--- config.mk ---
export PLATFORM = ihp-sg13g2
export DESIGN_NAME = ps2_wasd_receiver
export DESIGN_NICKNAME = d
export VERILOG_FILES = /design/src/rtl/ps2_wasd_receiver_pkg.sv /design/src/rtl/ps2_wasd_receiver_line_filter.sv /design/src/rtl/ps2_wasd_receiver.sv
export SDC_FILE = /design/constraint.sdc
export NUM_CORES = 1
export LEC_CHECK = 0
export ABC_AREA = 1
export BUFFER_PORTS_ARGS = -buffer_cell sg13g2_buf_2
export CORE_ASPECT_RATIO = 0.6
export CORE_UTILIZATION = 64
export CTS_CLUSTER_SIZE = 8
export DETAILED_ROUTE_END_ITERATION = 12
export HOLD_SLACK_MARGIN = 0.05
export PLACE_DENSITY = 0.87
export RECOVER_POWER = 50
export REMOVE_ABC_BUFFERS = 1
export SETUP_SLACK_MARGIN = 0.05
export SKIP_CTS_REPAIR_TIMING = 1
export SYNTH_ARGS = -nofsm -noshare
export SYNTH_HDL_FRONTEND = slang
export SYNTH_SLANG_ARGS = --single-unit
--- constraint.sdc ---
create_clock -name clk -period 2.14 [get_ports clk]
set_input_delay 0.428 -clock clk [delete_from_list [all_inputs] [get_ports clk]]
set_output_delay 0.428 -clock clk [all_outputs]
set_load 0.02 [all_outputs]
--- src/rtl/ps2_wasd_receiver_pkg.sv ---
// rtl/ps2_wasd_receiver_pkg.sv - scan codes, frame states and direction lookup for the PS/2 WASD receiver
package ps2_wasd_receiver_pkg;

    localparam logic [7:0] PS2_W     = 8'h1D;
    localparam logic [7:0] PS2_A     = 8'h1C;
    localparam logic [7:0] PS2_S     = 8'h1B;
    localparam logic [7:0] PS2_D     = 8'h23;
    localparam logic [7:0] PS2_UP    = 8'h75;
    localparam logic [7:0] PS2_LEFT  = 8'h6B;
    localparam logic [7:0] PS2_DOWN  = 8'h72;
    localparam logic [7:0] PS2_RIGHT = 8'h74;
    localparam logic [7:0] PS2_EXT   = 8'hE0;
    localparam logic [7:0] PS2_BREAK = 8'hF0;

    localparam logic [2:0] ST_IDLE   = 3'd0;
    localparam logic [2:0] ST_DATA   = 3'd1;
    localparam logic [2:0] ST_PARITY = 3'd2;
    localparam logic [2:0] ST_STOP   = 3'd3;
    localparam logic [2:0] ST_DONE   = 3'd4;

    // Returns a {w, a, s, d} one-hot mask, or zero for codes that are not a direction
    function automatic logic [3:0] dir_lookup(input logic [7:0] code, input logic ext);
        logic [3:0] mask;
        mask = 4'b0000;
        if (!ext) begin
            case (code)
                PS2_W:   mask = 4'b1000;
                PS2_A:   mask = 4'b0100;
                PS2_S:   mask = 4'b0010;
                PS2_D:   mask = 4'b0001;
                default: mask = 4'b0000;
            endcase
        end else begin
            case (code)
                PS2_UP:    mask = 4'b1000;
                PS2_LEFT:  mask = 4'b0100;
                PS2_DOWN:  mask = 4'b0010;
                PS2_RIGHT: mask = 4'b0001;
                default:   mask = 4'b0000;
            endcase
        end
        return mask;
    endfunction

endpackage

--- src/rtl/ps2_wasd_receiver_line_filter.sv ---
// rtl/ps2_wasd_receiver_line_filter.sv - PS/2 pin synchronizer, run-length clock filter and falling-edge strobe
module ps2_line_filter #(
    parameter int FILTER_LEN = 8
) (
    input  logic clk,
    input  logic reset,
    input  logic ps2_clk,
    input  logic ps2_data,
    output logic data,
    output logic clk_level,
    output logic strobe
);
    localparam int CW = $clog2(FILTER_LEN + 1);

    logic [1:0]    clk_sync;
    logic [1:0]    data_sync;
    logic [CW-1:0] run_cnt;
    logic          level;
    logic          level_d;

    // Sync and filtered levels reset to the idle-high bus state so reset release makes no edge
    always_ff @(posedge clk or negedge reset) begin
        if (!reset) begin
            clk_sync  <= 2'b11;
            data_sync <= 2'b11;
            run_cnt   <= '0;
            level     <= 1'b1;
            level_d   <= 1'b1;
        end else begin
            clk_sync  <= {clk_sync[0], ps2_clk};
            data_sync <= {data_sync[0], ps2_data};
            level_d   <= level;
            if (clk_sync[1] == level) begin
                run_cnt <= '0;
            end else if (run_cnt == CW'(FILTER_LEN - 1)) begin
                level   <= ~level;
                run_cnt <= '0;
            end else begin
                run_cnt <= run_cnt + 1'b1;
            end
        end
    end

    assign data      = data_sync[1];
    assign clk_level = level;
    assign strobe    = level_d & ~level;

endmodule

--- src/rtl/ps2_wasd_receiver.sv ---
// rtl/ps2_wasd_receiver.sv - PS/2 frame receiver and make/break decoder driving held-key w/a/s/d levels
module ps2_wasd_receiver
    import ps2_wasd_receiver_pkg::*;
#(
    parameter int FILTER_LEN     = 8,
    parameter int TIMEOUT_CYCLES = 50000
) (
    input  logic       clk,
    input  logic       reset,
    input  logic       ps2_clk,
    input  logic       ps2_data,
    output logic       w,
    output logic       a,
    output logic       s,
    output logic       d,
    output logic [7:0] scan_code,
    output logic       code_valid,
    output logic       frame_error
);
    localparam int TW = $clog2(TIMEOUT_CYCLES + 1);

    logic          sample_data;
    logic          filt_clk;
    logic          strobe;
    logic [2:0]    state;
    logic [2:0]    bit_cnt;
    logic [7:0]    shift;
    logic          parity_bit;
    logic [TW-1:0] tmo_cnt;
    logic          brk;
    logic          ext;
    logic          timeout;
    logic [3:0]    hit;

    ps2_line_filter #(.FILTER_LEN(FILTER_LEN)) u_filter (
        .clk       (clk),
        .reset     (reset),
        .ps2_clk   (ps2_clk),
        .ps2_data  (ps2_data),
        .data      (sample_data),
        .clk_level (filt_clk),
        .strobe    (strobe)
    );

    assign timeout    = (state != ST_IDLE) && filt_clk && (tmo_cnt == TW'(TIMEOUT_CYCLES - 1));
    assign code_valid = (state == ST_DONE);

    always_comb begin
        hit = dir_lookup(scan_code, ext);
    end

    always_ff @(posedge clk or negedge reset) begin
        if (!reset) begin
            state       <= ST_IDLE;
            bit_cnt     <= '0;
            shift       <= '0;
            parity_bit  <= 1'b0;
            tmo_cnt     <= '0;
            brk         <= 1'b0;
            ext         <= 1'b0;
            scan_code   <= '0;
            frame_error <= 1'b0;
            {w, a, s, d} <= 4'b0000;
        end else begin
            frame_error <= 1'b0;
            if (state == ST_IDLE || strobe)
                tmo_cnt <= '0;
            else if (filt_clk)
                tmo_cnt <= tmo_cnt + 1'b1;

            if (timeout) begin
                state       <= ST_IDLE;
                frame_error <= 1'b1;
                brk         <= 1'b0;
                ext         <= 1'b0;
                tmo_cnt     <= '0;
            end else begin
                case (state)
                    ST_IDLE: if (strobe) begin
                        if (!sample_data) begin
                            state   <= ST_DATA;
                            bit_cnt <= '0;
                        end else begin
                            frame_error <= 1'b1;
                        end
                    end
                    ST_DATA: if (strobe) begin
                        shift   <= {sample_data, shift[7:1]};
                        bit_cnt <= bit_cnt + 1'b1;
                        if (bit_cnt == 3'd7)
                            state <= ST_PARITY;
                    end
                    ST_PARITY: if (strobe) begin
                        parity_bit <= sample_data;
                        state      <= ST_STOP;
                    end
                    ST_STOP: if (strobe) begin
                        if (sample_data && (^{shift, parity_bit})) begin
                            scan_code <= shift;
                            state     <= ST_DONE;
                        end else begin
                            frame_error <= 1'b1;
                            state       <= ST_IDLE;
                        end
                    end
                    ST_DONE: begin
                        state <= ST_IDLE;
                        if (scan_code == PS2_EXT) begin
                            ext <= 1'b1;
                        end else if (scan_code == PS2_BREAK) begin
                            brk <= 1'b1;
                        end else if (scan_code == 8'h00 || scan_code == 8'hFF) begin
                            {w, a, s, d} <= 4'b0000;
                            brk <= 1'b0;
                            ext <= 1'b0;
                        end else begin
                            // Letter and arrow sources share an output; a break from either clears it
                            if (hit[3]) w <= ~brk;
                            if (hit[2]) a <= ~brk;
                            if (hit[1]) s <= ~brk;
                            if (hit[0]) d <= ~brk;
                            brk <= 1'b0;
                            ext <= 1'b0;
                        end
                    end
                    default: state <= ST_IDLE;
                endcase
            end
        end
    end

endmodule

==> flow_summary_export.csv, run 1 <==
group,metric,value,unit
sta,max_freq,626,MHz
sta,slew_headroom,0.813,
clocking,cts.sinks,56,
global_route,grt_max_degree,9,
drt,drt_first_pass_iters,4,
placed_design,gp_congestion,0.483,
clocking,cts_made_buffers,9,
hold_path,holdCritPathClass,"flip-flop to flip-flop",
sta,period_needed,1.60,ns
die,num_rows,17,
worst_setup_path,cp.depth,9,
sta,rsz0062_at_grt,"no",
global_route,grt.overflow.total,0,
finish,design_area,0.00547,sq mm
clocking,cts_tree,"built",
synth,ys_seq_area_frac,0.538,
clocking,cts_buffer_depth,2,
synth,synthCells,339,
die,core,0.00737,sq mm
placed_design,place_hpwl,7030,microns
synth,netlist_area,0.00510,sq mm
finish,final_nets,384,
worst_setup_path,worst_ep_arrival_time,1.71,ns
worst_setup_path,r2r_start,"u_filter.clk_level",
worst_setup_path,critical_path.max_stage_delay,0.28,ns
clocking,insertion_delay,0.24,ns
global_route,grt_pass1_vias,2467,
status,status,"completed",
drt,vias_per_cell,6.36,
clocking,cts_root_buf,"buf_4",
drt,drt_iter0_markers,137,
finish,synthToLayoutAreaGrowth,7.33,%
sta,hold_viol,0,
worst_setup_path,critical_path.endpoint_type,"flip-flop",
worst_setup_path,crit_chain,"inv_2 > nor2_1 > nor2_2 > nand2_1 > nor2_2 > buf_1 > nor3_1 > nor2_1 > nor2b_1",
die,start_util,0.692,
drt,postRouteAntennaNets,0,
drt,wl_per_cell,23.7,microns
worst_setup_path,crit_path_start_kind,"flip-flop",
worst_setup_path,crit_buf_inv,2,
power,powerDensity,480,mW/mm^2
synth,syn_area_per_cell,15.0,sq um
worst_setup_path,critPathKind,"flip-flop to flip-flop",
synth,ys_ff_latch,56,
power,leakagePower,146,nW
worst_setup_path,rrSetupSlack,0.54,ns
global_route,grtUsageTotal,0.0829,
die,fp.dieH,104,microns
finish,drive_gt1_frac,0.0899,
die,die_w,150,microns
worst_setup_path,path_max_fanout,8,
placed_design,io_buffers,17,
sta,drv_slew,0,
sta,drv_fanout,0,
clocking,cts_max_level,3,
sta,worstMarginPinSlew,0.468,ns
finish,fillers,317,
finish,instances_no_fill,378,
drt,route.metal3.wl,4420,microns
drt,vias,2404,
clocking,clk_pin_slew,0.05,ns
worst_setup_path,cp-endpoint,"tmo_cnt[4]",
global_route,grt_pass1_wl,14800,microns
placed_design,post_dp_cell_area,0.00535,sq mm
sta,setup_viol,0,
job,maxCapViolCount,0,
synth,ys_warn_count,1,
die,ioPinCount,18,
die,nWellTaps,0,
placed_design,dp_slack,0.567,ns
placed_design,dp.cells,369,
drt,route.detailed.drc,0,
worst_setup_path,timing.rr.end,"tmo_cnt[4]",
synth,synth_cell_types,25,
drt,wl_metal2,4240,microns
drt,routed_wl,8970,microns
power,peakVddDrop,0.00569,V
finish,antennaDiodeCount,0,
sta,setup_ws,0.542,ns
sta,period_share,0.747,
drt,wl_metal4,310,microns
die,die_area,0.0156,sq mm
worst_setup_path,required,2.25,ns
worst_setup_path,reg2regPathDepth,9,
global_route,antenna_found_initial,0,
sta,tns,0,ns
worst_setup_path,slowest_stage,"nor2_1",
worst_setup_path,timing.critical_path.from,"u_filter.clk_level",
sta,skew,0.00899,ns
worst_setup_path,path_delay_family,"simple AND/OR/NAND/NOR gates",
[placed cells by master, fill, tap and decap left out]
master and count:
o21ai_1 21, nor2_1 37, nor2b_2 1, buf_1 18
inv_1 43, xor2_1 2, xnor2_1 8, a21oi_1 27
nor2b_1 5, nand3b_1 1, a22oi_1 1, nor2_2 4
buf_2 15, buf_4 9, inv_2 2, nor3_1 16
nand2_1 65, nand2b_1 3, nor4_1 3, nand3_1 18
a21o_1 1, and3_1 1, nor3_2 2, nand2b_2 1
dfrbpq_1 56, nand4_1 18
[worst reg2reg max path: cells and delay by family, from the launching register on]
family | cells | stage delay [ns]
buffers and inverters | 2 | 0.24
flip-flops | 1 | 0.26
AND/OR/NAND/NOR | 7 | 0.96
[cell families (layout without fill, tap and decap cells)]
family,Yosys count,after routing,synth area share
flops,56,56,0.538
xor+xnor,10,10,0.0285
buf+inv,48,87,0.0534
simple gates,175,175,0.290
compound gates,50,50,0.0900
[layer usage]
| layer | up-vias | share of wire | GRT usage |
|---|---|---|---|
| Metal1 | 1244 | - | - |
| Metal2 | 1083 | 0.47 | 0.191 |
| Metal3 | 77 | 0.49 | 0.146 |
| Metal4 | 0 | 0.035 | 0 |
| Metal5 | - | 0 | 0 |
[stage by stage]
step                       util  total power [mW]  hold WS [ns]
final                     0.742              2.63         0.198
after global routing      0.742              2.74         0.202
after global placement    0.725              2.23         0.184
after detailed placement  0.725              2.26         0.184
after CTS                 0.743              2.61         0.198
after floorplan               -              2.08         0.184
[final cells by class]
type	count	area [sq um]	share of cell area
Sequential cell	56	2740	0.501
Multi-Input combinational cell	235	2080	0.381
Timing Repair Buffer	33	267	0.0487
Inverter	45	249	0.0454
Clock buffer	9	131	0.0239
[flip-flops by register name, indices dropped and copies added (netlist names)]
| name | cells |
|---|---|
| u_filter.data_sync | 2 |
| scan_code | 8 |
| d | 1 |
| tmo_cnt | 16 |
| a | 1 |
| state | 3 |
| brk | 1 |
| s | 1 |
| shift | 8 |
| u_filter.run_cnt | 4 |
| w | 1 |
| parity_bit | 1 |
| bit_cnt | 3 |
| u_filter.level_d | 1 |
| ext | 1 |
| u_filter.clk_sync | 2 |
| u_filter.clk_level | 1 |
| frame_error | 1 |
[worst min-delay path by stage]
stage / start / depth (start not counted) / endpoint
2_1_floorplan: u_filter.clk_sync[0] / 0 / u_filter.clk_sync[1]
3_3_place_gp: u_filter.data_sync[0] / 0 / u_filter.data_sync[1]
3_5_place_dp: u_filter.clk_sync[0] / 0 / u_filter.clk_sync[1]
4_1_cts: u_filter.clk_sync[0] / 0 / u_filter.clk_sync[1]
5_1_grt: u_filter.clk_sync[0] / 0 / u_filter.clk_sync[1]
6_report: u_filter.clk_sync[0] / 0 / u_filter.clk_sync[1]
[cell usage after synthesis]
library cell  number  area share
a21o_1             1      0.0025
a21oi_1           27       0.048
a22oi_1            1      0.0021
and3_1             1      0.0025
buf_1              2      0.0028
buf_2              1      0.0018
dfrbpq_1          56        0.54
inv_1             43       0.046
inv_2              2      0.0028
nand2_1           65       0.093
nand2b_1           3      0.0053
nand2b_2           1      0.0028
nand3_1           18       0.032
nand3b_1           1      0.0025
nand4_1           18       0.038
nor2_1            37       0.053
nor2_2             4      0.0085
nor2b_1            5      0.0089
nor2b_2            1      0.0025
nor3_1            16       0.028
nor3_2             2      0.0064
nor4_1             3      0.0064
o21ai_1           21       0.037
xnor2_1            8       0.023
xor2_1             2      0.0057
[power breakdown]
part           switching, mW  total, mW  internal (mW)
Combinational          0.387      0.572          0.185
Sequential            0.0802       1.69           1.61
Clock                  0.210      0.365          0.155
No activity file was read; power rests on OpenSTA's default activity.
==> run 2: changes to the inputs <==
--- a/config.mk
+++ b/config.mk
@@ -8,11 +8,11 @@
 export ABC_AREA = 1
 export BUFFER_PORTS_ARGS = -buffer_cell sg13g2_buf_2
 export CORE_ASPECT_RATIO = 0.6
-export CORE_UTILIZATION = 64
+export CORE_UTILIZATION = 60
 export CTS_CLUSTER_SIZE = 8
 export DETAILED_ROUTE_END_ITERATION = 12
 export HOLD_SLACK_MARGIN = 0.05
-export PLACE_DENSITY = 0.87
+export PLACE_DENSITY = 0.82
 export RECOVER_POWER = 50
 export REMOVE_ABC_BUFFERS = 1
 export SETUP_SLACK_MARGIN = 0.05
==> constraint.sdc (replaced) <==
create_clock -name clk -period 1.6 [get_ports clk]
set_input_delay 0.32 -clock clk [delete_from_list [all_inputs] [get_ports clk]]
set_output_delay 0.32 -clock clk [all_outputs]
set_load 0.02 [all_outputs]
==> flow_summary_export.csv, run 2 (synthesis gave the netlist of run 1 again) <==
group,metric,value,unit
finish,top_register,"tmo_cnt",
finish,final_common_cell,"nand2_1",
drt,wl_per_cell,21.6,microns
power,peakVddDrop,0.0136,V
worst_setup_path,crit_path_start_kind,"flip-flop",
power,powerDensity,629,mW/mm^2
power,internal_power,2.61,mW
finish,fillers,392,
worst_setup_path,required,1.71,ns
clocking,cts_root_buf,"buf_4",
die,num_rows,18,
placed_design,gp_congestion,0.472,
placed_design,io_buffers,17,
hold_path,holdCritPathClass,"input port to flip-flop",
clocking,cts_tree,"built",
die,die_w,154,microns
die,die_area,0.0164,sq mm
worst_setup_path,slowest_stage,"dfrbpq_1",
die,core,0.00807,sq mm
global_route,grt_max_degree,9,
sta,tns,0,ns
placed_design,dp_slack,0.0717,ns
power,p_comb_frac,0.214,
sta,rsz0062_at_grt,"no",
worst_setup_path,cp.depth,9,
placed_design,post_dp_cell_area,0.00538,sq mm
global_route,antenna_found_initial,0,
global_route,grt_pass1_vias,2462,
finish,top_regs,"tmo_cnt (16), scan_code (8), shift (8)",
drt,drt_iter0_markers,102,
placed_design,place_hpwl,6470,microns
drt,routed_wl,8310,microns
drt,vias,2385,
worst_setup_path,crit_chain,"nor2_2 > nand2_1 > inv_1 > nor2_2 > nand2_1 > nor2_2 > buf_1 > nor2_1 > nor3_1",
worst_setup_path,path_delay_family,"simple AND/OR/NAND/NOR gates",
clocking,cts_max_level,3,
clocking,cts_buffer_depth,2,
finish,largest_reg_flops,16,
finish,utilization,0.689,
clocking,clk_pin_slew,0.06,ns
drt,vias_per_cell,6.19,
sta,setup_ws,0.163,ns
global_route,grtUsageTotal,0.0736,
status,status,"completed",
clocking,cts.sinks,56,
worst_setup_path,path_max_fanout,8,
worst_setup_path,crit_buf_inv,2,
die,ioPinCount,18,
sta,setup_viol,0,
finish,mostFrequentLayoutCells,"nand2_1 (65), dfrbpq_1 (56), inv_1 (43)",
sta,hold_viol,0,
finish,design_area,0.00556,sq mm
placed_design,dp.cells,374,
sta,skew,0.0117,ns
worst_setup_path,crit_top_cell,"nor2_2",
sta,worstMarginPinSlew,0.303,ns
finish,synthToLayoutAreaGrowth,9.00,%
power,leakagePower,181,nW
hold_path,holdPathStages,2,
die,nWellTaps,0,
sta,period_share,0.898,
finish,final_nets,391,
finish,multi_input_area,0.00212,sq mm
job,maxCapViolCount,0,
drt,route.detailed.drc,0,
clocking,cts_made_buffers,9,
finish,antennaDiodeCount,0,
clocking,insertion_delay,0.24,ns
finish,register_area,0.00274,sq mm
worst_setup_path,reg2regPathDepth,9,
global_route,grt_pass1_wl,13900,microns
worst_setup_path,critPathKind,"flip-flop to flip-flop",
power,power.share.clock,0.140,
power,p_sw,882,uW
worst_setup_path,critical_path.endpoint_type,"flip-flop",
power,swShare,0.252,
finish,instances_no_fill,385,
worst_setup_path,worst_ep_arrival_time,1.54,ns
sta,drv_fanout,0,
global_route,grt.overflow.total,0,
worst_setup_path,critical_path.max_stage_delay,0.24,ns
finish,drive_gt1_frac,0.101,
power,p_seq_frac,0.646,
sta,max_freq,696,MHz
sta,drv_slew,0,
drt,drt_first_pass_iters,4,
die,fp.dieH,106,microns
sta,period_needed,1.44,ns
die,start_util,0.632,
drt,postRouteAntennaNets,0,
sta,slew_headroom,0.879,
[run 2: area by class of cell]
class | instances | share of cell area
repair buffers | 40 | 0.0575
flip-flops and latches | 56 | 0.494
clock buffers | 9 | 0.0235
multi-input cells | 235 | 0.381
inverters | 45 | 0.0447
[run 2: power groups by stage]
stage	Sequential, mW	Combinational, mW	Clock, mW
finish	2.26	0.746	0.490
global route	2.27	0.841	0.553
CTS	2.26	0.732	0.506
detailed placement	2.29	0.725	0
global placement	2.28	0.699	0
floorplan	2.26	0.521	0
[run 2: per-layer routing]
layer,track usage,wire [microns]
Metal3,0.131,4230
Metal4,0,194
Metal2,0.169,3880
Metal5,0,0
[run 2: path summary, 6_finish.rpt]
path                                    endpoint  slack [ns]                   from
min reg2reg                u_filter.data_sync[1]        0.20  u_filter.data_sync[0]
max reg2reg                           tmo_cnt[1]        0.16               state[0]
max in group asynchronous             tmo_cnt[2]        0.69                  reset
max                                   tmo_cnt[1]        0.16               state[0]
min in group asynchronous               shift[0]        0.39                  reset
min                         u_filter.clk_sync[0]        0.19                ps2_clk
[run 2: stage by stage]
stage / hold WS (ns) / total power, mW
after floorplan: 0.184 / 2.78
after global placement: 0.184 / 2.98
after detailed placement: 0.185 / 3.01
after CTS: 0.176 / 3.49
after global routing: 0.164 / 3.67
final: 0.187 / 3.50
